**src/rtl/tick_seq_pkg.sv**
```systemverilog
// Shared state encoding and sizing helper for the tick sequencer and its prescaler.
package tick_seq_pkg;

  typedef enum logic [1:0] {
    S_IDLE = 2'd0,
    S_RUN  = 2'd1,
    S_DONE = 2'd2
  } state_e;

  // $clog2 with a floor of 1 so DIV=1 or DIV=2 still gets a real register bit.
  function automatic int unsigned clog2_min1(input int unsigned n);
    return (n <= 32'd2) ? 32'd1 : int'($clog2(n));
  endfunction

endpackage

```
**src/rtl/tick_sequencer_if.sv**
```systemverilog
// Control/status bundle between a test harness (master) and the tick sequencer (slave).
interface tick_sequencer_if #(
  parameter int unsigned WIDTH = 32
) ();

  logic             start;
  logic             halt;
  logic             tick;
  logic [WIDTH-1:0] count;
  logic             busy;
  logic             done;

  modport master (
    output start,
    output halt,
    input  tick,
    input  count,
    input  busy,
    input  done
  );

  modport slave (
    input  start,
    input  halt,
    output tick,
    output count,
    output busy,
    output done
  );

endinterface

```
**src/rtl/tick_prescaler.sv**
```systemverilog
// Modulo-DIV counter; wrap strobes combinationally in the cycle the counter sits at DIV-1.
module tick_prescaler
  import tick_seq_pkg::*;
#(
  parameter int unsigned DIV = 4
) (
  input  logic clk,
  input  logic rst_n,
  input  logic clear,
  input  logic enable,
  output logic wrap
);

  localparam int unsigned PW = clog2_min1(DIV);
  localparam logic [PW-1:0] Last = PW'(DIV - 1);

  logic [PW-1:0] cnt_q, cnt_d;
  logic          at_last;

  assign at_last = (cnt_q == Last);
  assign wrap    = enable && at_last;

  always_comb begin
    cnt_d = cnt_q;
    if (clear) begin
      cnt_d = '0;
    end else if (enable) begin
      cnt_d = at_last ? '0 : cnt_q + PW'(1);
    end
  end

  always_ff @(posedge clk or negedge rst_n) begin
    if (!rst_n) begin
      cnt_q <= '0;
    end else begin
      cnt_q <= cnt_d;
    end
  end

endmodule

```
**src/rtl/tick_sequencer.sv**
```systemverilog
// Prescaled single-cycle tick generator with a bounded, restartable tick count.
module tick_sequencer
  import tick_seq_pkg::*;
#(
  parameter int unsigned DIV   = 4,
  parameter int unsigned WIDTH = 32,
  parameter int unsigned LIMIT = 4
) (
  input logic              clk,
  input logic              rst_n,
  tick_sequencer_if.slave  bus
);

  localparam bit               Bounded = (LIMIT != 0);
  localparam logic [WIDTH-1:0] LimitW  = WIDTH'(LIMIT);

  state_e           state_q, state_d;
  logic             tick_q, tick_d;
  logic [WIDTH-1:0] count_q, count_d;
  logic             busy_q, busy_d;
  logic             done_q, done_d;
  logic [WIDTH-1:0] count_inc;
  logic             pre_clear, pre_en, pre_wrap;

  // Prescaler rests at zero outside RUN, so every run starts on a fresh phase.
  // A same-edge halt freezes it, which also suppresses that edge's tick.
  assign pre_clear = (state_q != S_RUN);
  assign pre_en    = (state_q == S_RUN) && !bus.halt;

  tick_prescaler #(
    .DIV (DIV)
  ) u_prescaler (
    .clk    (clk),
    .rst_n  (rst_n),
    .clear  (pre_clear),
    .enable (pre_en),
    .wrap   (pre_wrap)
  );

  assign count_inc = count_q + WIDTH'(1);

  always_comb begin
    state_d = state_q;
    tick_d  = 1'b0;
    count_d = count_q;
    busy_d  = busy_q;
    done_d  = 1'b0;
    unique case (state_q)
      S_IDLE: begin
        if (bus.start && !bus.halt) begin
          state_d = S_RUN;
          count_d = '0;
          busy_d  = 1'b1;
        end
      end
      S_RUN: begin
        if (bus.halt) begin
          state_d = S_IDLE;
          busy_d  = 1'b0;
        end else if (pre_wrap) begin
          tick_d  = 1'b1;
          count_d = count_inc;
          if (Bounded && (count_inc == LimitW)) begin
            done_d  = 1'b1;
            busy_d  = 1'b0;
            state_d = S_DONE;
          end
        end
      end
      S_DONE: begin
        state_d = S_IDLE;
      end
      default: begin
        state_d = S_IDLE;
        busy_d  = 1'b0;
      end
    endcase
  end

  always_ff @(posedge clk or negedge rst_n) begin
    if (!rst_n) begin
      state_q <= S_IDLE;
      tick_q  <= 1'b0;
      count_q <= '0;
      busy_q  <= 1'b0;
      done_q  <= 1'b0;
    end else begin
      state_q <= state_d;
      tick_q  <= tick_d;
      count_q <= count_d;
      busy_q  <= busy_d;
      done_q  <= done_d;
    end
  end

  assign bus.tick  = tick_q;
  assign bus.count = count_q;
  assign bus.busy  = busy_q;
  assign bus.done  = done_q;

endmodule
```
**src/flat_wrapper.sv**
```systemverilog
// flat-port wrapper written by rule: the top's interface ports become plain ports
module tick_sequencer_flat import tick_seq_pkg::*;
#(
  parameter int unsigned DIV   = 4,
  parameter int unsigned WIDTH = 32,
  parameter int unsigned LIMIT = 4
)
  (clk, rst_n, bus_start, bus_halt, bus_tick, bus_count, bus_busy, bus_done);
  tick_sequencer_if #(.WIDTH(WIDTH)) bus_i ();
  input logic clk;
  input logic rst_n;
  input wire logic [$bits(bus_i.start)-1:0] bus_start;
  input wire logic [$bits(bus_i.halt)-1:0] bus_halt;
  output wire logic [$bits(bus_i.tick)-1:0] bus_tick;
  output wire logic [$bits(bus_i.count)-1:0] bus_count;
  output wire logic [$bits(bus_i.busy)-1:0] bus_busy;
  output wire logic [$bits(bus_i.done)-1:0] bus_done;
  assign bus_i.start = bus_start;
  assign bus_i.halt = bus_halt;
  assign bus_tick = bus_i.tick;
  assign bus_count = bus_i.count;
  assign bus_busy = bus_i.busy;
  assign bus_done = bus_i.done;
  tick_sequencer #(.DIV(DIV), .WIDTH(WIDTH), .LIMIT(LIMIT)) u_core (.clk(clk), .rst_n(rst_n), .bus(bus_i));
endmodule
```
**config.mk**
```make
export PLATFORM = ihp-sg13g2
export DESIGN_NAME = tick_sequencer_flat
export DESIGN_NICKNAME = d
export VERILOG_FILES = /design/src/rtl/tick_seq_pkg.sv /design/src/rtl/tick_sequencer_if.sv /design/src/rtl/tick_prescaler.sv /design/src/rtl/tick_sequencer.sv /design/src/flat_wrapper.sv
export SDC_FILE = /design/constraint.sdc
export NUM_CORES = 1
export LEC_CHECK = 0
export ABC_AREA = 1
export ABC_CLOCK_PERIOD_IN_PS = 2400
export BUFFER_PORTS_ARGS = -buffer_cell sg13g2_buf_2
export CORE_MARGIN = 20
export CORE_UTILIZATION = 45
export DETAILED_ROUTE_END_ITERATION = 7
export MAX_ROUTING_LAYER = Metal4
export PLACE_DENSITY = 0.7
export REMOVE_ABC_BUFFERS = 1
export SLEW_MARGIN = 25
export SYNTH_ARGS = -nofsm -noshare
export SYNTH_HDL_FRONTEND = slang
export SYNTH_HIERARCHICAL = 1
export SYNTH_SLANG_ARGS = --single-unit
```
**constraint.sdc**
```tcl
create_clock -name clk -period 2.4 [get_ports clk]
set_input_delay 0 -clock clk [delete_from_list [all_inputs] [get_ports clk]]
set_output_delay 0 -clock clk [all_outputs]
set_load 0.01 [all_outputs]
```
**ihp-sg13g2_excerpts/config.mk**
```make
# Excerpt of ihp-sg13g2/config.mk
# The design's config.mk overrides what is set with ?=.
export DONT_USE_CELLS += \
sg13g2_lgcp_1 \
sg13g2_sighold \
sg13g2_slgcp_1 \
sg13g2_dfrbp_2
export CORE_MARGIN ?= 17.5
export PLACE_DENSITY ?= 0.65
export MIN_ROUTING_LAYER    ?= Metal2
export MAX_ROUTING_LAYER    ?= Metal5
```
**ihp-sg13g2_excerpts/tech.lef**
```lef
# Excerpt of ihp-sg13g2/lef/sg13g2_tech.lef
LAYER Metal2
  TYPE ROUTING ;
  DIRECTION VERTICAL ;
  PITCH 0.48 ;
  WIDTH 0.20 ;
END Metal2
LAYER Metal3
  TYPE ROUTING ;
  DIRECTION HORIZONTAL ;
  PITCH 0.42 ;
  WIDTH 0.20 ;
END Metal3
LAYER Metal4
  TYPE ROUTING ;
  DIRECTION VERTICAL ;
  PITCH 0.48 ;
  WIDTH 0.20 ;
END Metal4
LAYER Metal5
  TYPE ROUTING ;
  DIRECTION HORIZONTAL ;
  PITCH 0.42 ;
  WIDTH 0.20 ;
END Metal5
# Excerpt of ihp-sg13g2/lef/sg13g2_stdcell.lef
SITE CoreSite
  CLASS CORE ;
  SIZE 0.48 BY 3.78 ;
END CoreSite
```
**ihp-sg13g2_excerpts/setRC.tcl**
```tcl
# Excerpt of ihp-sg13g2/setRC.tcl
# kohm/um and pF/um, for estimates until the routed wires are extracted.
set_layer_rc -layer Metal2 -resistance 2.53519E-03 -capacitance 1.69121E-04
set_layer_rc -layer Metal3 -resistance 1.54329E-03 -capacitance 1.82832E-04
set_layer_rc -layer Metal4 -resistance 6.31424E-04 -capacitance 1.66454E-04
set_layer_rc -layer Metal5 -resistance 6.84051E-04 -capacitance 8.57431E-05
set_wire_rc -signal -resistance 2.07259E-03 -capacitance 1.73072E-04
set_wire_rc -clock -resistance 2.48603E-03 -capacitance 1.44812E-04
```
**ihp-sg13g2_excerpts/cells.lib**
```liberty
/* Excerpt of the cell library that the flow read, with its values unchanged. It holds, for a
   selection of cell families, the type with the most total area after synthesis (run 1). It also
   covers part of the worst setup path after layout (run 1). Some of that path's arcs have their
   delay table, with only the index points near the path's slews and loads. Everything else is left
   out. */
/* ihp-sg13g2/lib/sg13g2_stdcell_typ_1p20V_25C.lib */
library (sg13g2_stdcell_typ_1p20V_25C) {
  delay_model : table_lookup;
  capacitive_load_unit (1,pf);
  leakage_power_unit : "1pW";
  time_unit : "1ns";
  voltage_unit : "1V";
  input_threshold_pct_fall : 50;
  input_threshold_pct_rise : 50;
  nom_temperature : 25;
  nom_voltage : 1.2;
  output_threshold_pct_fall : 50;
  output_threshold_pct_rise : 50;
  slew_lower_threshold_pct_fall : 20;
  slew_lower_threshold_pct_rise : 20;
  slew_upper_threshold_pct_fall : 80;
  slew_upper_threshold_pct_rise : 80;
  operating_conditions (sg13g2_stdcell_typ_1p20V_25C) {
    process : 1;
    temperature : 25;
    voltage : 1.2;
  }
  lu_table_template (TIMING_DELAY_7x7ds1) {
    variable_1 : input_net_transition;
    variable_2 : total_output_net_capacitance;
  }
  cell (sg13g2_buf_2) {
    area : 9.072;
    pin (X) {
      direction : "output";
      function : "A";
      max_capacitance : 0.6;
      timing () {
        related_pin : "A";
        timing_sense : positive_unate;
        timing_type : combinational;
        cell_rise (TIMING_DELAY_7x7ds1) {
          index_1 ("0.0186, 0.0966, 0.174");
          index_2 ("0.001, 0.0468");
          values ( \
            "0.0560683, 0.126202", \
            "0.0935084, 0.164723", \
            "0.117733, 0.190429" \
          );
        }
      }
    }
    pin (A) {
      direction : "input";
      capacitance : 0.00261926;
      rise_capacitance : 0.002663;
      fall_capacitance : 0.00257552;
    }
  }
  cell (sg13g2_dfrbpq_1) {
    area : 48.9888;
    cell_leakage_power : 510.516;
    pin (Q) {
      direction : "output";
      function : "IQ";
      max_capacitance : 0.3;
    }
    pin (CLK) {
      direction : "input";
      capacitance : 0.00276968;
      rise_capacitance : 0.00296935;
      fall_capacitance : 0.00253673;
    }
    pin (D) {
      direction : "input";
      capacitance : 0.00141962;
      rise_capacitance : 0.00140953;
      fall_capacitance : 0.00142972;
    }
    pin (RESET_B) {
      direction : "input";
      capacitance : 0.00508666;
      rise_capacitance : 0.00509659;
      fall_capacitance : 0.00507838;
    }
    ff (IQ,IQN) {
      clear : "RESET_B'";
      clocked_on : "CLK";
      next_state : "D";
    }
  }
  cell (sg13g2_dfrbpq_2) {
    area : 50.8032;
    pin (Q) {
      direction : "output";
      function : "IQ";
      max_capacitance : 0.6;
      timing () {
        related_pin : "CLK";
        timing_sense : non_unate;
        timing_type : rising_edge;
        cell_rise (TIMING_DELAY_7x7ds1) {
          index_1 ("0.0186, 0.0966");
          index_2 ("0.001, 0.0468");
          values ( \
            "0.167479, 0.239245", \
            "0.205028, 0.276785" \
          );
        }
      }
    }
    pin (CLK) {
      direction : "input";
      capacitance : 0.00277906;
      rise_capacitance : 0.00297907;
      fall_capacitance : 0.00254571;
    }
    pin (D) {
      direction : "input";
      capacitance : 0.00142328;
      rise_capacitance : 0.00141333;
      fall_capacitance : 0.00143324;
    }
    pin (RESET_B) {
      direction : "input";
      capacitance : 0.00513072;
      rise_capacitance : 0.00514108;
      fall_capacitance : 0.00512209;
    }
    ff (IQ,IQN) {
      clear : "RESET_B'";
      clocked_on : "CLK";
      next_state : "D";
    }
  }
  cell (sg13g2_inv_1) {
    area : 5.4432;
    cell_leakage_power : 63.0032;
    pin (Y) {
      direction : "output";
      function : "!(A)";
      max_capacitance : 0.3;
    }
    pin (A) {
      direction : "input";
      capacitance : 0.00286745;
      rise_capacitance : 0.0029192;
      fall_capacitance : 0.00281571;
    }
  }
  cell (sg13g2_nand2_1) {
    area : 7.2576;
    cell_leakage_power : 81.2456;
    pin (Y) {
      direction : "output";
      function : "!(A*B)";
      max_capacitance : 0.3;
    }
    pin (A) {
      direction : "input";
      capacitance : 0.00288593;
      rise_capacitance : 0.00292764;
      fall_capacitance : 0.00284422;
    }
    pin (B) {
      direction : "input";
      capacitance : 0.00297812;
      rise_capacitance : 0.00309603;
      fall_capacitance : 0.0028602;
    }
  }
  cell (sg13g2_nand2_2) {
    area : 10.8864;
    pin (Y) {
      direction : "output";
      function : "!(A*B)";
      max_capacitance : 0.6;
      timing () {
        related_pin : "A";
        timing_sense : negative_unate;
        timing_type : combinational;
        cell_fall (TIMING_DELAY_7x7ds1) {
          index_1 ("0.0186, 0.0966");
          index_2 ("0.001, 0.0468");
          values ( \
            "0.027759, 0.128487", \
            "0.0486642, 0.169885" \
          );
        }
      }
      timing () {
        related_pin : "B";
        timing_sense : negative_unate;
        timing_type : combinational;
        cell_fall (TIMING_DELAY_7x7ds1) {
          index_1 ("0.0186, 0.0966, 0.174");
          index_2 ("0.001, 0.0468");
          values ( \
            "0.0335398, 0.133185", \
            "0.0573555, 0.170153", \
            "0.0707263, 0.201703" \
          );
        }
      }
    }
    pin (A) {
      direction : "input";
      capacitance : 0.00559162;
      rise_capacitance : 0.00568422;
      fall_capacitance : 0.00549903;
    }
    pin (B) {
      direction : "input";
      capacitance : 0.00571313;
      rise_capacitance : 0.00595231;
      fall_capacitance : 0.00547395;
    }
  }
  cell (sg13g2_nor2_1) {
    area : 7.2576;
    cell_leakage_power : 82.9235;
    pin (Y) {
      direction : "output";
      function : "!(A+B)";
      max_capacitance : 0.3;
    }
    pin (A) {
      direction : "input";
      capacitance : 0.00304068;
      rise_capacitance : 0.00301218;
      fall_capacitance : 0.00306918;
    }
    pin (B) {
      direction : "input";
      capacitance : 0.00291906;
      rise_capacitance : 0.00299277;
      fall_capacitance : 0.00284534;
    }
  }
  cell (sg13g2_nor2_2) {
    area : 10.8864;
    pin (Y) {
      direction : "output";
      function : "!(A+B)";
      max_capacitance : 0.3;
      timing () {
        related_pin : "A";
        timing_sense : negative_unate;
        timing_type : combinational;
        cell_rise (TIMING_DELAY_7x7ds1) {
          index_1 ("0.0186, 0.0966");
          index_2 ("0.001, 0.0234");
          values ( \
            "0.0393946, 0.106203", \
            "0.0627281, 0.136898" \
          );
        }
      }
    }
    pin (A) {
      direction : "input";
      capacitance : 0.00580332;
      rise_capacitance : 0.0057576;
      fall_capacitance : 0.00584904;
    }
    pin (B) {
      direction : "input";
      capacitance : 0.00560432;
      rise_capacitance : 0.00575112;
      fall_capacitance : 0.00545751;
    }
  }
  cell (sg13g2_nor3_2) {
    area : 16.3296;
    pin (Y) {
      direction : "output";
      function : "!(A+B+C)";
      max_capacitance : 0.6;
      timing () {
        related_pin : "B";
        timing_sense : negative_unate;
        timing_type : combinational;
        cell_rise (TIMING_DELAY_7x7ds1) {
          index_1 ("0.0186, 0.0966, 0.174, 0.3294");
          index_2 ("0.001, 0.0468");
          values ( \
            "0.0646975, 0.269395", \
            "0.0892436, 0.298488", \
            "0.103805, 0.324675", \
            "0.121817, 0.374676" \
          );
        }
      }
    }
    pin (A) {
      direction : "input";
      capacitance : 0.00575969;
      rise_capacitance : 0.00569391;
      fall_capacitance : 0.00582547;
    }
    pin (B) {
      direction : "input";
      capacitance : 0.0057518;
      rise_capacitance : 0.00575015;
      fall_capacitance : 0.00575344;
    }
    pin (C) {
      direction : "input";
      capacitance : 0.00557185;
      rise_capacitance : 0.00574315;
      fall_capacitance : 0.00540054;
    }
  }
  cell (sg13g2_o21ai_1) {
    area : 9.072;
    cell_leakage_power : 126.64;
    pin (Y) {
      direction : "output";
      function : "!((A1+A2)*B1)";
      max_capacitance : 0.3;
    }
    pin (A1) {
      direction : "input";
      capacitance : 0.00337155;
      rise_capacitance : 0.00346418;
      fall_capacitance : 0.00327892;
    }
    pin (A2) {
      direction : "input";
      capacitance : 0.0033406;
      rise_capacitance : 0.00352754;
      fall_capacitance : 0.00315366;
    }
    pin (B1) {
      direction : "input";
      capacitance : 0.00320963;
      rise_capacitance : 0.00329962;
      fall_capacitance : 0.00311964;
    }
  }
  cell (sg13g2_xnor2_1) {
    area : 14.5152;
    pin (Y) {
      direction : "output";
      function : "!(A^B)";
      max_capacitance : 0.3;
      timing () {
        related_pin : "B";
        timing_sense : non_unate;
        timing_type : combinational;
        cell_rise (TIMING_DELAY_7x7ds1) {
          index_1 ("0.0186, 0.0966");
          index_2 ("0.001, 0.0234");
          values ( \
            "0.04714, 0.18021", \
            "0.0754391, 0.216223" \
          );
        }
      }
    }
    pin (A) {
      direction : "input";
      capacitance : 0.00562179;
      rise_capacitance : 0.00565498;
      fall_capacitance : 0.0055886;
    }
    pin (B) {
      direction : "input";
      capacitance : 0.00508831;
      rise_capacitance : 0.00510961;
      fall_capacitance : 0.00506701;
    }
  }
}
```
Word level (Yosys, flattened, before mapping)
Index checks and enable logic that the tools add are counted.
{"block": "totals", "regBits": 39, "latch_bits": 0, "output_inout_bits": 35, "romBits": 0, "n_memories": 0, "mem_bits_rw": 0, "wordCells": 53}
{"block": "classes", "muxes": 24, "div": 0, "reduce_logical": 10, "eq_ne": 10, "order_cmp": 0, "n_shift": 0, "add_sub_neg": 2, "mul": 0, "bitwise_logic": 1}
{"op": "2-to-1 mux 32 bit", "n": 3}
{"op": "one-hot mux 32 bit (2 select lines)", "n": 1}
{"op": "adder 32 x 1 -> 32 bit, second input constant", "n": 1}
{"op": "equality test 32 x 3 -> 1 bit, second input constant", "n": 1}
{"op": "2-to-1 mux 2 bit", "n": 7}
{"op": "2-to-1 mux 1 bit", "n": 11}
{"op": "AND reduction 4 bit", "n": 2}
{"op": "inequality test 2 x 1 -> 1 bit, second input constant", "n": 3}
{"op": "equality test 2 bit, second input constant", "n": 2}
{"op": "one-hot mux 2 bit (2 select lines)", "n": 1}
{"op": "nonzero test 2 bit", "n": 2}
{"op": "logical AND 1 bit", "n": 3}
{"op": "inequality test 3 x 2 -> 1 bit, second input constant", "n": 1}
{"op": "inequality test 3 bit, second input constant", "n": 1}
{"op": "one-hot mux 1 bit (3 select lines)", "n": 1}
{"op": "AND reduction 3 bit", "n": 1}
{"op": "adder 2 x 1 -> 2 bit, second input constant", "n": 1}
{"op": "equality test 2 x 1 -> 1 bit, second input constant", "n": 1}
{"op": "zero test 2 bit", "n": 1}
{"op": "inequality test 2 bit, second input constant", "n": 1}
{"op": "zero test 1 bit", "n": 1}
{"op": "NOT 1 bit", "n": 1}

Depth between registers and ports, before layout
Gate-level depths: netlist (run 1).
{"block": "depth", "word_depth": 6, "mapped_depth": 31}

Cells and area by module
The synthesis (run 1) kept the hierarchy.
{"module": "tick_sequencer", "n_inst": 1, "area_per_inst_um2": 3728.6, "cells_each": 262, "seq_area_each_um2": 1812.6}
{"module": "tick_prescaler", "n_inst": 1, "area_per_inst_um2": 181.4, "cells_each": 11, "seq_area_each_um2": 98.0}

Worst setup path after synthesis (run 1)
No wires, ideal clock.
{"block": "synth_path", "kind": "register to register", "start": "reg u_core.count_q[1] (netlist: u_core/bus.count[1])", "end": "reg u_core.busy_q (netlist: u_core/bus.busy)", "setup_ps": 119, "period_less_slack_ps": 2442, "setup_slack_ps": -42, "arrival_time_ps": 2324, "path_stages_with_launch": 20, "cell_sequence": "dfrbpq_1 nand3_1 nor3_2 nand4_1 nor3_2 nand4_1 nor3_2 nand4_1 nor3_2 nand4_1 nor3_2 nand3_1 nand2_1 nand2_2 nor2_2 nand2_2 nand2_2 nand2_2 nand2_2 nand2_2"}
{"block": "synth_between", "elab_chain_cells": 4}
{"item": "start: declaration", "line_no": "tick_sequencer.sv:19", "text": "logic [WIDTH-1:0] count_q, count_d;"}
{"item": "start signal: assignment", "line_no": "tick_sequencer.sv:90", "text": "count_q <= count_d;"}
{"item": "adder 32 x 1 -> 32 bit", "line_no": "tick_sequencer.sv:40", "text": "assign count_inc = count_q + WIDTH'(1);"}
{"item": "equality test 32 x 3 -> 1 bit", "line_no": "tick_sequencer.sv:63", "text": "if (Bounded && (count_inc == LimitW)) begin"}
{"item": "inequality test 3 bit (no source line)"}
{"item": "AND reduction 4 bit (no source line)"}
{"item": "end signal: assignment", "line_no": "tick_sequencer.sv:91", "text": "busy_q <= busy_d;"}
{"item": "end: declaration", "line_no": "tick_sequencer.sv:20", "text": "logic busy_q, busy_d;"}
No other way between the ends.
A chain may end at the register's enable or synchronous reset.

Worst setup path after layout (run 1)
{"block": "layout_path", "start": "reg u_core.count_q[0] (netlist: u_core/bus.count[0])", "end": "reg u_core.busy_q (netlist: u_core/bus.busy)"}
Same word-level chain as after synthesis.

The excerpt's cells in the synthesized netlist (run 1)
{"cell_type": "dfrbpq_1", "n": 39, "area_um2": 1910.6}
{"cell_type": "nand2_1", "n": 64, "area_um2": 464.5}
{"cell_type": "o21ai_1", "n": 33, "area_um2": 299.4}
{"cell_type": "inv_1", "n": 34, "area_um2": 185.1}
{"cell_type": "nor2_1", "n": 20, "area_um2": 145.2}
{"cell_type": "xnor2_1", "n": 9, "area_um2": 130.6}
{"cell_type": "nor3_2", "n": 6, "area_um2": 98.0}
{"cell_type": "nand2_2", "n": 8, "area_um2": 87.1}
{"cell_type": "nor2_2", "n": 1, "area_um2": 10.9}
{"cell_type": "other types (12)", "n": 59, "area_um2": 578.8}
{"cell_type": "total", "n": 273, "area_um2": 3910.0}

Slew, load and delay along the final worst setup path (run 1)
With extracted wires. A load is pins plus wire; the timer also models wire resistance, so a delay can differ from the table's value at that load.
{"block": "layout_launch", "kind": "register to register", "launch_clk_at_ns": 0.2181}
{"cell_type": "dfrbpq_2", "arc": "CLK->Q", "edge_in_out": "rise->rise", "input_wire_delay_ns": 0.0000, "input_slew_ns": 0.0415, "fanout": 3, "load_cap_pF": 0.0120, "cell_delay_ns": 0.1958}
{"cell_type": "nand3_1", "arc": "B->Y", "edge_in_out": "rise->fall", "input_wire_delay_ns": 0.0002, "input_slew_ns": 0.0383, "fanout": 2, "load_cap_pF": 0.0115, "cell_delay_ns": 0.1244}
{"cell_type": "nor3_2", "arc": "B->Y", "edge_in_out": "fall->rise", "input_wire_delay_ns": 0.0002, "input_slew_ns": 0.1161, "fanout": 2, "load_cap_pF": 0.0090, "cell_delay_ns": 0.1299}
{"cell_type": "nand4_1", "arc": "A->Y", "edge_in_out": "rise->fall", "input_wire_delay_ns": 0.0001, "input_slew_ns": 0.0982, "fanout": 2, "load_cap_pF": 0.0094, "cell_delay_ns": 0.1537}
{"cell_type": "nor3_2", "arc": "B->Y", "edge_in_out": "fall->rise", "input_wire_delay_ns": 0.0001, "input_slew_ns": 0.1413, "fanout": 2, "load_cap_pF": 0.0100, "cell_delay_ns": 0.1401}
{"cell_type": "nand4_1", "arc": "A->Y", "edge_in_out": "rise->fall", "input_wire_delay_ns": 0.0002, "input_slew_ns": 0.1066, "fanout": 2, "load_cap_pF": 0.0097, "cell_delay_ns": 0.1588}
{"cell_type": "nor3_2", "arc": "B->Y", "edge_in_out": "fall->rise", "input_wire_delay_ns": 0.0001, "input_slew_ns": 0.1453, "fanout": 2, "load_cap_pF": 0.0127, "cell_delay_ns": 0.1537}
{"cell_type": "nand4_1", "arc": "A->Y", "edge_in_out": "rise->fall", "input_wire_delay_ns": 0.0002, "input_slew_ns": 0.1217, "fanout": 2, "load_cap_pF": 0.0089, "cell_delay_ns": 0.1570}
{"cell_type": "nor3_2", "arc": "C->Y", "edge_in_out": "fall->rise", "input_wire_delay_ns": 0.0001, "input_slew_ns": 0.1400, "fanout": 2, "load_cap_pF": 0.0104, "cell_delay_ns": 0.1232}
{"cell_type": "buf_2", "arc": "A->X", "edge_in_out": "rise->rise", "input_wire_delay_ns": 0.0002, "input_slew_ns": 0.1137, "fanout": 2, "load_cap_pF": 0.0099, "cell_delay_ns": 0.1127}
{"cell_type": "buf_2", "arc": "A->X", "edge_in_out": "rise->rise", "input_wire_delay_ns": 0.0001, "input_slew_ns": 0.0350, "fanout": 1, "load_cap_pF": 0.0095, "cell_delay_ns": 0.0770}
{"cell_type": "xnor2_1", "arc": "B->Y", "edge_in_out": "rise->rise", "input_wire_delay_ns": 0.0001, "input_slew_ns": 0.0311, "fanout": 2, "load_cap_pF": 0.0091, "cell_delay_ns": 0.1002}
{"cell_type": "buf_2", "arc": "A->X", "edge_in_out": "rise->rise", "input_wire_delay_ns": 0.0001, "input_slew_ns": 0.1071, "fanout": 2, "load_cap_pF": 0.0071, "cell_delay_ns": 0.1063}
{"cell_type": "nand3_1", "arc": "A->Y", "edge_in_out": "rise->fall", "input_wire_delay_ns": 0.0001, "input_slew_ns": 0.0299, "fanout": 1, "load_cap_pF": 0.0034, "cell_delay_ns": 0.0627}
{"cell_type": "nor2b_1", "arc": "A->Y", "edge_in_out": "fall->rise", "input_wire_delay_ns": 0.0000, "input_slew_ns": 0.0539, "fanout": 1, "load_cap_pF": 0.0047, "cell_delay_ns": 0.0683}
{"cell_type": "nand2_1", "arc": "A->Y", "edge_in_out": "rise->fall", "input_wire_delay_ns": 0.0000, "input_slew_ns": 0.0615, "fanout": 1, "load_cap_pF": 0.0077, "cell_delay_ns": 0.0739}
{"cell_type": "nor2_2", "arc": "A->Y", "edge_in_out": "fall->rise", "input_wire_delay_ns": 0.0001, "input_slew_ns": 0.0603, "fanout": 1, "load_cap_pF": 0.0091, "cell_delay_ns": 0.0773}
{"cell_type": "nand2_2", "arc": "A->Y", "edge_in_out": "rise->fall", "input_wire_delay_ns": 0.0001, "input_slew_ns": 0.0601, "fanout": 1, "load_cap_pF": 0.0066, "cell_delay_ns": 0.0526}
{"cell_type": "nor2_2", "arc": "A->Y", "edge_in_out": "fall->rise", "input_wire_delay_ns": 0.0000, "input_slew_ns": 0.0386, "fanout": 1, "load_cap_pF": 0.0091, "cell_delay_ns": 0.0701}
{"cell_type": "nand2_2", "arc": "B->Y", "edge_in_out": "rise->fall", "input_wire_delay_ns": 0.0002, "input_slew_ns": 0.0606, "fanout": 1, "load_cap_pF": 0.0067, "cell_delay_ns": 0.0595}
{"cell_type": "nand2_2", "arc": "A->Y", "edge_in_out": "fall->rise", "input_wire_delay_ns": 0.0001, "input_slew_ns": 0.0457, "fanout": 2, "load_cap_pF": 0.0096, "cell_delay_ns": 0.0409}
{"cell_type": "nand2_2", "arc": "A->Y", "edge_in_out": "rise->fall", "input_wire_delay_ns": 0.0001, "input_slew_ns": 0.0466, "fanout": 1, "load_cap_pF": 0.0064, "cell_delay_ns": 0.0479}
{"cell_type": "nand2_2", "arc": "A->Y", "edge_in_out": "fall->rise", "input_wire_delay_ns": 0.0000, "input_slew_ns": 0.0355, "fanout": 1, "load_cap_pF": 0.0072, "cell_delay_ns": 0.0341}
{"cell_type": "nand2_2", "arc": "A->Y", "edge_in_out": "rise->fall", "input_wire_delay_ns": 0.0000, "input_slew_ns": 0.0332, "fanout": 1, "load_cap_pF": 0.0023, "cell_delay_ns": 0.0347}
{"block": "layout_capture", "arrival_time_ns": 2.5752, "required_time_ns": 2.5106, "setup_slack_ns": -0.0646}

==> flow_summary.json, run 1 <==
{
  "status": "complete, but fails checks",
  "violations": "setup timing",
  "clock_path_buffers": 2,
  "worst_r2r_endpoint": "u_core/bus.busy",
  "drt-initial-drc-count": 105,
  "area_growth_pct": 28.5,
  "max_freq_mhz": 406,
  "die_h_um": 133,
  "wl_metal2_um": 4110,
  "cts-root-buf": "buf_4",
  "h-tree-depth": 3,
  "path_clk_slew_ns": 0.05,
  "cts_num_sinks": 39,
  "dr.pass1.iters": 6,
  "place.gp.congestion": 0.608,
  "synthMostInstantiatedCell": "nand2_1",
  "grt_pass1_wl_um": 13100,
  "wl_per_cell_um": 20.8,
  "clk_latency_ns": 0.22,
  "via_count": 2128,
  "synth-seq-cells": 39,
  "syn_area_per_cell_um2": 14.3,
  "critPathArrivalTime_ns": 2.58,
  "fin_ws_ns": -0.0646,
  "port_buffers": 38,
  "skew_ns": 0.00828,
  "drv_cap": 0,
  "antenna_cells": 0,
  "grt_max_degree": 9,
  "synth_area_um2": 3910,
  "num_rows": 23,
  "setup_tns_ns": -0.124,
  "r2r-start": "u_core/bus.count[0]",
  "core_area_um2": 8050,
  "grt.overflow.total": 0,
  "path_cells": "nand3_1 -> nor3_2 -> nand4_1 -> nor3_2 -> nand4_1 -> nor3_2 -> nand4_1 -> nor3_2 -> buf_2 -> buf_2 -> xnor2_1 -> buf_2 -> nand3_1 -> nor2b_1 -> nand2_1 -> nor2_2 -> nand2_2 -> nor2_2 -> nand2_2 -> nand2_2 -> nand2_2 -> nand2_2 -> nand2_2",
  "cts_tree": "done",
  "ys_seq_area_share_pct": 48.9,
  "finalHoldViolCount": 0,
  "vias_per_cell": 5.50,
  "rsz0062_at_grt": "yes",
  "startpoint_type": "flop",
  "crit_start": "u_core/bus.count[0]",
  "cp_slowest_stage_delay_ns": 0.20,
  "placed_area_um2": 4600,
  "die-width_um": 133,
  "synth_area_leaders": "dfrbpq_1 49%, nand2_1 12%, o21ai_1 7.7%",
  "drc": 0,
  "p_per_area_nw_per_um2": 251,
  "cts_buffers": 9,
  "syn_inst": 273,
  "worst_pin_slew_ns": 0.267,
  "tapCellCount": 0,
  "cpMostUsedCell": "nand2_2",
  "stdcell_area_um2": 5030,
  "rr_worst_depth": 23,
  "synth_top_area_share_pct": 48.9,
  "slowest_stage": "dfrbpq_2",
  "antenna_found_initial": 0,
  "metal4_length_um": 273,
  "yosys.area.top_type": "dfrbpq_1",
  "setup_viol_count_final": 4,
  "crit_fanout": 3,
  "finalCoreUtilization_pct": 62.4,
  "hold_class": "in -> async",
  "ys_warn_count": 5,
  "routed_wl_um": 8050,
  "path_class": "reg -> reg",
  "grt_pass1_vias": 2212,
  "drive_gt1_share_pct": 25.1,
  "hpwl_um": 6190,
  "p_leak_nw": 208,
  "synth_cell_type_count": 21,
  "dieArea_um2": 17700,
  "max_slew_margin_pct": 89.3,
  "postRouteAntennaNets": 0,
  "start_util_pct": 48.5,
  "route.metal3.wl_um": 3660,
  "synthTopCellsByCount": "64 x nand2_1, 39 x dfrbpq_1, 34 x inv_1",
  "r2r_slack_ns": -0.06,
  "power.total_mw": 1.26,
  "synth-main-ff-cell": "dfrbpq_1",
  "slew_violations": 0,
  "post-route-min-period_ns": 2.46,
  "grt_usage_pct": 9.05,
  "ir_drop_mv": 2.41,
  "crit_required_ns": 2.51,
  "boundaryPins": 39,
  "nets": 392,
  "fanout_violations": 0,
  "cp-end-kind": "flop",
  "fin_crit_sh_pct": 103
}
## logic make-up (layout without fill, tap and decap cells)
kind of cell	count (synthesis)	after routing	synth area share, %
buf+inv	40	154	5.85
flops	39	39	48.9
simple gates	142	142	31.6
compound gates	40	40	9.28
xor+xnor	12	12	4.45
## stage by stage
step           hold WS, ns  setup slack (ns)  instances
2_1_floorplan       0.0970           -0.0425        267
3_3_place_gp         0.224           -0.0221        359
3_5_place_dp         0.229            -0.113        359
4_1_cts             0.0198           -0.0599        384
5_1_grt             0.0133            -0.251        387
6_report            0.0202           -0.0646        387
## area by class of cell
type	count	area (um2)
Clock buffer	9	131
Clock inverter	1	5.44
Fill cell	461	3030
Inverter	34	187
Multi-Input combinational cell	194	1890
Sequential cell	39	1920
Timing Repair Buffer	110	902
## how the worst max path moves through the flow
stage / depth (start not counted) / slack (ns) / to
global route: 19 / -0.25 / u_core/bus.busy
finish: 23 / -0.06 / u_core/bus.busy
CTS: 15 / -0.06 / u_core/bus.done
floorplan: 19 / -0.04 / u_core/bus.busy
detailed placement: 19 / -0.11 / u_core/bus.busy
global placement: 15 / -0.02 / u_core/bus.done
## state kept, by name, indices dropped and copies added, names as in the netlist
| register | flops |
|---|---|
| u_core/state_q | 2 |
| u_core/bus.done | 1 |
| u_core/bus.tick | 1 |
| u_core/u_prescaler/cnt_q | 2 |
| u_core/bus.count | 32 |
| u_core/bus.busy | 1 |
## cell usage in the layout (no fill, tap or decap)
cell,synthesis,routed
nor2b_1,8,7
nor3_2,6,10
nand4_1,12,12
o21ai_1,33,33
buf_4,0,9
nand2_1,64,55
buf_2,0,43
nor2_1,20,14
nor4_2,0,2
nand3_1,10,10
inv_1,34,34
nand2b_2,1,2
nor2b_2,1,2
nor2_2,1,7
a21oi_1,7,7
buf_8,0,1
dfrbpq_1,39,36
dlygate4sd3_1,0,1
nand2_2,8,17
xnor2_1,9,9
inv_2,0,1
buf_1,6,65
xor2_1,3,3
dfrbpq_2,0,3
nand3b_1,1,1
nand2b_1,4,3
## power breakdown
group          switching (mW)  internal, mW
sequential            0.00718         0.901
clock                   0.145         0.139
combinational          0.0417        0.0261
## what timing repair did
item                                    4_1_cts  5_1_grt
hold buffers                                  1        0
setup buffers                                14        9
resized for setup                             5       28
endpoints found under the setup margin        4       10
pin swaps                                     5       26
hold endpoints to repair                      1        0
## worst max-delay path, delay by kind of cell, from the launching register on
kind	cells	cell delay, ns
flops	1	0.20
simple gates	19	1.74
buf+inv	3	0.30
xor+xnor	1	0.10
## metal layers
metal | share of wire (%) | global-route usage, %
Metal5 | 0 | -
Metal4 | 3.4 | 0
Metal3 | 46 | 10.6
Metal2 | 51 | 16.1
Note: power is estimated with default switching activity, not from simulation.
==> run 2: changes to the inputs <==
--- a/config.mk
+++ b/config.mk
@@ -6,14 +6,14 @@
 export NUM_CORES = 1
 export LEC_CHECK = 0
 export ABC_AREA = 1
-export ABC_CLOCK_PERIOD_IN_PS = 2400
+export ABC_CLOCK_PERIOD_IN_PS = 2450
 export BUFFER_PORTS_ARGS = -buffer_cell sg13g2_buf_2
 export CORE_MARGIN = 20
 export CORE_UTILIZATION = 45
+export CTS_CLUSTER_DIAMETER = 100
 export DETAILED_ROUTE_END_ITERATION = 7
 export MAX_ROUTING_LAYER = Metal4
-export PLACE_DENSITY = 0.7
-export REMOVE_ABC_BUFFERS = 1
+export PLACE_DENSITY = 0.67
 export SLEW_MARGIN = 25
 export SYNTH_ARGS = -nofsm -noshare
 export SYNTH_HDL_FRONTEND = slang
==> constraint.sdc (replaced) <==
create_clock -name clk -period 2.45 [get_ports clk]
set_input_delay 0 -clock clk [delete_from_list [all_inputs] [get_ports clk]]
set_output_delay 0 -clock clk [all_outputs]
set_load 0.01 [all_outputs]
==> run 2 against run 1 <==
Against the previous run:
- the run now ends clean
- routed wire length fell by 7.1%
- critical path depth fell by 3
- first-iteration DRC count rose by 5.7%
- cell count fell by 7.5%
- sequential share of layout area rose by 2.2 points
- hold slack got worse by 0.0030 ns
- sequential power fell by 2%
- die area did not move
- clock skew fell by 0.0036 ns
- total power fell by 1.7%
- core utilization fell by 3.4 points
- global-route usage fell by 0.79 points
- critical endpoint unchanged
- largest power group unchanged
==> flow_summary.json, run 2 (synthesis results as in run 1) <==
{
  "status": "complete, no violations",
  "max_freq_mhz": 424,
  "tapCellCount": 0,
  "cp-end-kind": "flop",
  "dr.pass1.iters": 4,
  "synth_fp_nets": 277,
  "route.metal3.wl_um": 3220,
  "finalCoreUtilization_pct": 59.0,
  "grt_max_degree": 9,
  "port_buffers": 38,
  "max_slew_margin_pct": 90.3,
  "p_leak_nw": 225,
  "largest_reg_flops": 32,
  "routed_wl_um": 7480,
  "clock_path_buffers": 2,
  "path_class": "reg -> reg",
  "fanout_violations": 0,
  "metal4_length_um": 156,
  "layout_common_cells": "61 x nand2_1, 41 x buf_2, 38 x buf_1",
  "worst_r2r_endpoint": "u_core/bus.busy",
  "fin_crit_sh_pct": 96.3,
  "place.gp.congestion": 0.603,
  "antenna_cells": 0,
  "drt-initial-drc-count": 111,
  "dieArea_um2": 17700,
  "final_common_cell": "nand2_1",
  "die_h_um": 133,
  "placed_area_um2": 4400,
  "crit_required_ns": 2.57,
  "r2r_slack_ns": 0.09,
  "setup_viol_count_final": 0,
  "p_per_area_nw_per_um2": 260,
  "rr_worst_depth": 20,
  "finalHoldViolCount": 0,
  "crit_fanout": 4,
  "crit_start": "u_core/bus.count[0]",
  "ir_drop_mv": 3.14,
  "rsz0062_at_grt": "yes",
  "critPathArrivalTime_ns": 2.48,
  "postRouteAntennaNets": 0,
  "h-tree-depth": 3,
  "drive_gt1_share_pct": 23.2,
  "placed_cells": 331,
  "cts_num_sinks": 39,
  "grt_usage_pct": 8.26,
  "hpwl_um": 5720,
  "r2r-start": "u_core/bus.count[0]",
  "via_count": 2020,
  "grt.overflow.total": 0,
  "stdcell_area_um2": 4750,
  "die-width_um": 133,
  "grt_pass1_vias": 2004,
  "slew_violations": 0,
  "highest_layer": "Metal4",
  "worst_pin_slew_ns": 0.244,
  "path_clk_slew_ns": 0.04,
  "grt_pass1_wl_um": 11800,
  "antenna_found_initial": 0,
  "drv_cap": 0,
  "boundaryPins": 39,
  "final_cells": 358,
  "area_growth_pct": 21.6,
  "post-route-min-period_ns": 2.36,
  "wl_per_cell_um": 20.9,
  "cts_tree": "done",
  "drc": 0,
  "start_util_pct": 48.5,
  "hold_class": "in -> reg",
  "core_area_um2": 8050,
  "cts-root-buf": "buf_4",
  "nets": 363,
  "wl_metal2_um": 4100,
  "num_rows": 23,
  "startpoint_type": "flop",
  "whs_ns": 0.0172,
  "endpoint": "u_core/bus.busy",
  "setup_tns_ns": 0,
  "clk_latency_ns": 0.23,
  "cts_buffers": 9,
  "vias_per_cell": 5.64,
  "skew_ns": 0.00464
}
[run 2: what timing repair did]
action / in CTS / in global routing
endpoints found under the setup margin: 0 / 7
resized for setup: 0 / 19
hold buffers: 2 / 0
hold endpoints to repair: 5 / 0
setup buffers: 0 / 16
[run 2: routing by layer]
layer / vias to the layer above / track usage, %
Metal5: - / -
Metal4: 0 / 0
Metal3: 34 / 9.24
Metal2: 899 / 15.2
Metal1: 1087 / -
[run 2: cell type report]
cell class | instances | area [um2]
Clock buffer | 9 | 131
Clock inverter | 1 | 5.44
Fill cell | 456 | 3300
Inverter | 34 | 185
Multi-Input combinational cell | 194 | 1840
Sequential cell | 39 | 1920
Timing Repair Buffer | 81 | 680
[run 2: power breakdown]
| group | total, mW | switching, mW | internal (mW) |
|---|---|---|---|
| Clock | 0.276 | 0.141 | 0.136 |
| Sequential | 0.891 | 0.00810 | 0.883 |
| Combinational | 0.0700 | 0.0415 | 0.0285 |
| Total | 1.24 | 0.190 | 1.05 |
[run 2: worst min-delay path by stage]
| stage | from | end | slack [ns] | cells past startpoint |
|---|---|---|---|---|
| 3_3_place_gp | rst_n | u_core/bus.count[30] | 0.22 | 1 |
| 3_5_place_dp | rst_n | u_core/bus.count[29] | 0.21 | 1 |
| 4_1_cts | bus_halt | u_core/bus.busy | 0.005 | 3 |
| 6_report | bus_halt | u_core/bus.busy | 0.02 | 3 |
| 2_1_floorplan | rst_n | u_core/bus.busy | 0.1 | 0 |
| 5_1_grt | bus_halt | u_core/bus.busy | 0.02 | 3 |
[run 2: stage by stage]
stage          power [mW]  setup slack [ns]
2_1_floorplan       0.926           0.00754
3_3_place_gp        0.957            0.0837
3_5_place_dp        0.959            0.0210
4_1_cts              1.24            0.0179
5_1_grt              1.28            -0.130
6_report             1.24            0.0917
[run 2: critical path, cell delays in order, from the launching register on]
cell and delay, ns:
dfrbpq_2 0.20, nand3_1 0.13, nor3_2 0.13, nand4_1 0.17, nor3_2 0.14, nand4_1 0.15
nor3_2 0.11, nand4_1 0.16, nor3_2 0.12, nand4_1 0.16, buf_2 0.14, xnor2_1 0.11
nand2_1 0.09, nor2_2 0.08, nand2_2 0.06, nor2_2 0.07, nand2_2 0.06, nand2_2 0.04
nand2_2 0.05, nand2_2 0.04, nand2_2 0.03
==> run 3: changes to the inputs <==
--- a/config.mk
+++ b/config.mk
@@ -8,12 +8,16 @@
 export ABC_AREA = 1
 export ABC_CLOCK_PERIOD_IN_PS = 2450
 export BUFFER_PORTS_ARGS = -buffer_cell sg13g2_buf_2
+export CAP_MARGIN = 25
+export CELL_PAD_IN_SITES_DETAIL_PLACEMENT = 1
+export CELL_PAD_IN_SITES_GLOBAL_PLACEMENT = 2
 export CORE_MARGIN = 20
-export CORE_UTILIZATION = 45
+export CORE_UTILIZATION = 36
 export CTS_CLUSTER_DIAMETER = 100
 export DETAILED_ROUTE_END_ITERATION = 7
 export MAX_ROUTING_LAYER = Metal4
-export PLACE_DENSITY = 0.67
+export PLACE_DENSITY_LB_ADDON = 0.1
+export REMOVE_ABC_BUFFERS = 1
 export SLEW_MARGIN = 25
 export SYNTH_ARGS = -nofsm -noshare
 export SYNTH_HDL_FRONTEND = slang
==> run 3 against run 2 <==
Against the previous run:
- the run now ends with setup timing unresolved
- sequential power barely moved
- critical path type unchanged
- combinational power is 4.0% lower
- register-to-register slack got worse by 0.16 ns
==> flow_summary.json, run 3 (synthesis results as in run 1) <==
{
  "status": "complete, but fails checks",
  "violations": "setup timing",
  "p_int_mw": 1.04,
  "antenna_found_initial": 0,
  "num_rows": 26,
  "drv_cap": 0,
  "dr.pass1.iters": 4,
  "setup_viol_count_final": 3,
  "post-route-min-period_ns": 2.52,
  "finalHoldViolCount": 0,
  "skew_ns": 0.00576,
  "antenna_cells": 0,
  "fin_crit_sh_pct": 103,
  "start_util_pct": 38.4,
  "clk_latency_ns": 0.23,
  "port_buffers": 38,
  "tapCellCount": 0,
  "hpwl_um": 6630,
  "core_area_um2": 10200,
  "power.switching_mw": 0.194,
  "drc": 0,
  "p_per_area_nw_per_um2": 254,
  "startpoint_type": "flop",
  "grt_pass1_vias": 2140,
  "vias_per_cell": 5.63,
  "grt.overflow.total": 0,
  "nets": 376,
  "boundaryPins": 39,
  "path_class": "reg -> reg",
  "fin_ws_ns": -0.0691,
  "place.gp.congestion": 0.611,
  "h-tree-depth": 3,
  "grt_pass1_wl_um": 13300,
  "via_count": 2087,
  "dieArea_um2": 20800,
  "rsz0062_at_grt": "yes",
  "clockPowerShare_pct": 22.7,
  "wl_per_cell_um": 23.1,
  "cts_buffers": 9,
  "crit_required_ns": 2.57,
  "die_h_um": 144,
  "ir_drop_mv": 1.62,
  "highest_layer": "Metal4",
  "hold_class": "in -> reg",
  "metal4_length_um": 105,
  "cts_tree": "done",
  "drive_gt1_share_pct": 23.7,
  "clock_path_buffers": 2,
  "stdcell_area_um2": 4880,
  "slew_violations": 0,
  "setup_tns_ns": -0.157,
  "cp-end-kind": "flop",
  "fanout_violations": 0,
  "area_growth_pct": 24.7,
  "final_common_cell": "nand2_1",
  "max_freq_mhz": 397,
  "postRouteAntennaNets": 0,
  "p_leak_nw": 319,
  "dpl_worst_slack_ns": -0.0254,
  "route.metal3.wl_um": 3730,
  "die-width_um": 144,
  "seq_power_share_pct": 71.9,
  "grt_usage_pct": 7.82,
  "layout_common_cells": "57 x nand2_1, 54 x buf_1, 38 x buf_2",
  "drt-initial-drc-count": 103,
  "grt_max_degree": 9,
  "cts-root-buf": "buf_4",
  "worst_pin_slew_ns": 0.237,
  "placed_area_um2": 4460,
  "path_clk_slew_ns": 0.04,
  "crit_fanout": 3,
  "max_slew_margin_pct": 90.5,
  "swShare_pct": 15.6,
  "critPathArrivalTime_ns": 2.64,
  "cts_num_sinks": 39,
  "routed_wl_um": 8590,
  "wl_metal2_um": 4750,
  "largest_reg_flops": 32,
  "p_comb_share_pct": 5.4
}
==> run 3: changes by cell type in the layout (fill, tap and decap cells not counted) <==
cell	change
buf_1	+16
nor4_2	+1
inv_2	+1
nor2b_2	+2
nor4_1	-1
inv_1	-1
buf_2	-3
nor2b_1	-2
nand2_2	+4
nand2_1	-4
==> run 3: timing repair <==
action                     in CTS  in global routing
resized for setup               3                 22
setup endpoints to repair       1                 10
hold buffers                    2                  0
hold endpoints to repair        6                  0
setup buffers                   1                 22
pin swaps                       1                 22
==> run 3: per-layer routing <==
| metal | vias up | track usage (%) |
|---|---|---|
| Metal4 | 0 | 0.0219 |
| Metal5 | - | - |
| Metal3 | 18 | 8.84 |
| Metal1 | 1112 | - |
| Metal2 | 957 | 14.3 |
==> run 3: stage by stage <==
step	util (%)	power [mW]	hold WS, ns	cells
floorplan	-	0.925	0.0970	267
global placement	43.8	0.961	0.220	339
detailed placement	43.8	0.963	0.220	339
CTS	45.6	1.24	0.125	352
global route	47.9	1.28	0.140	371
finish	47.9	1.24	0.142	371
==> run 3: final timing paths <==
check / start / to / slack, ns / cells after the start
max: u_core/bus.count[2] / u_core/bus.busy / -0.07 / 22
min: bus_halt / u_core/u_prescaler/cnt_q[1] / 0.14 / 6
max reg2reg: u_core/bus.count[2] / u_core/bus.busy / -0.07 / 22
min reg2reg: u_core/bus.busy / u_core/bus.busy / 0.29 / 2
max in group asynchronous: rst_n / u_core/bus.count[3] / 1.53 / 4
min in group asynchronous: rst_n / u_core/bus.count[23] / 0.35 / 2
==> run 3: critical path, cell delays in order (launching register included) <==
cell and delay, ns:
dfrbpq_2 0.20, nand3_1 0.15, nor3_2 0.14, nand4_1 0.18, nor3_2 0.13, nand4_1 0.16
nor3_2 0.14, nand4_1 0.16, nor3_2 0.14, buf_1 0.12, xnor2_1 0.13, buf_1 0.11
nand3_1 0.09, nor2b_2 0.06, nand2_1 0.08, nor2_2 0.07, nand2_2 0.06, nor2_2 0.07
nand2_2 0.06, nand2_2 0.04, nand2_2 0.05, nand2_2 0.03, nand2_2 0.03
==> run 3: area by class of cell <==
| type | count | area (um2) |
|---|---|---|
| inverter | 34 | 187 |
| clock inverter | 1 | 5.44 |
| multi-input combinational | 194 | 1870 |
| fill | 741 | 5310 |
| clock buffer | 9 | 131 |
| sequential | 39 | 1920 |
| timing repair buffer | 94 | 769 |
==> run 3: power by group through the flow <==
stage | clock (mW) | sequential (mW) | combinational [mW]
4_1_cts | 0.290 | 0.887 | 0.0669
5_1_grt | 0.317 | 0.890 | 0.0753
2_1_floorplan | 0 | 0.902 | 0.0228
3_3_place_gp | 0 | 0.898 | 0.0635
3_5_place_dp | 0 | 0.898 | 0.0646
6_report | 0.280 | 0.890 | 0.0672
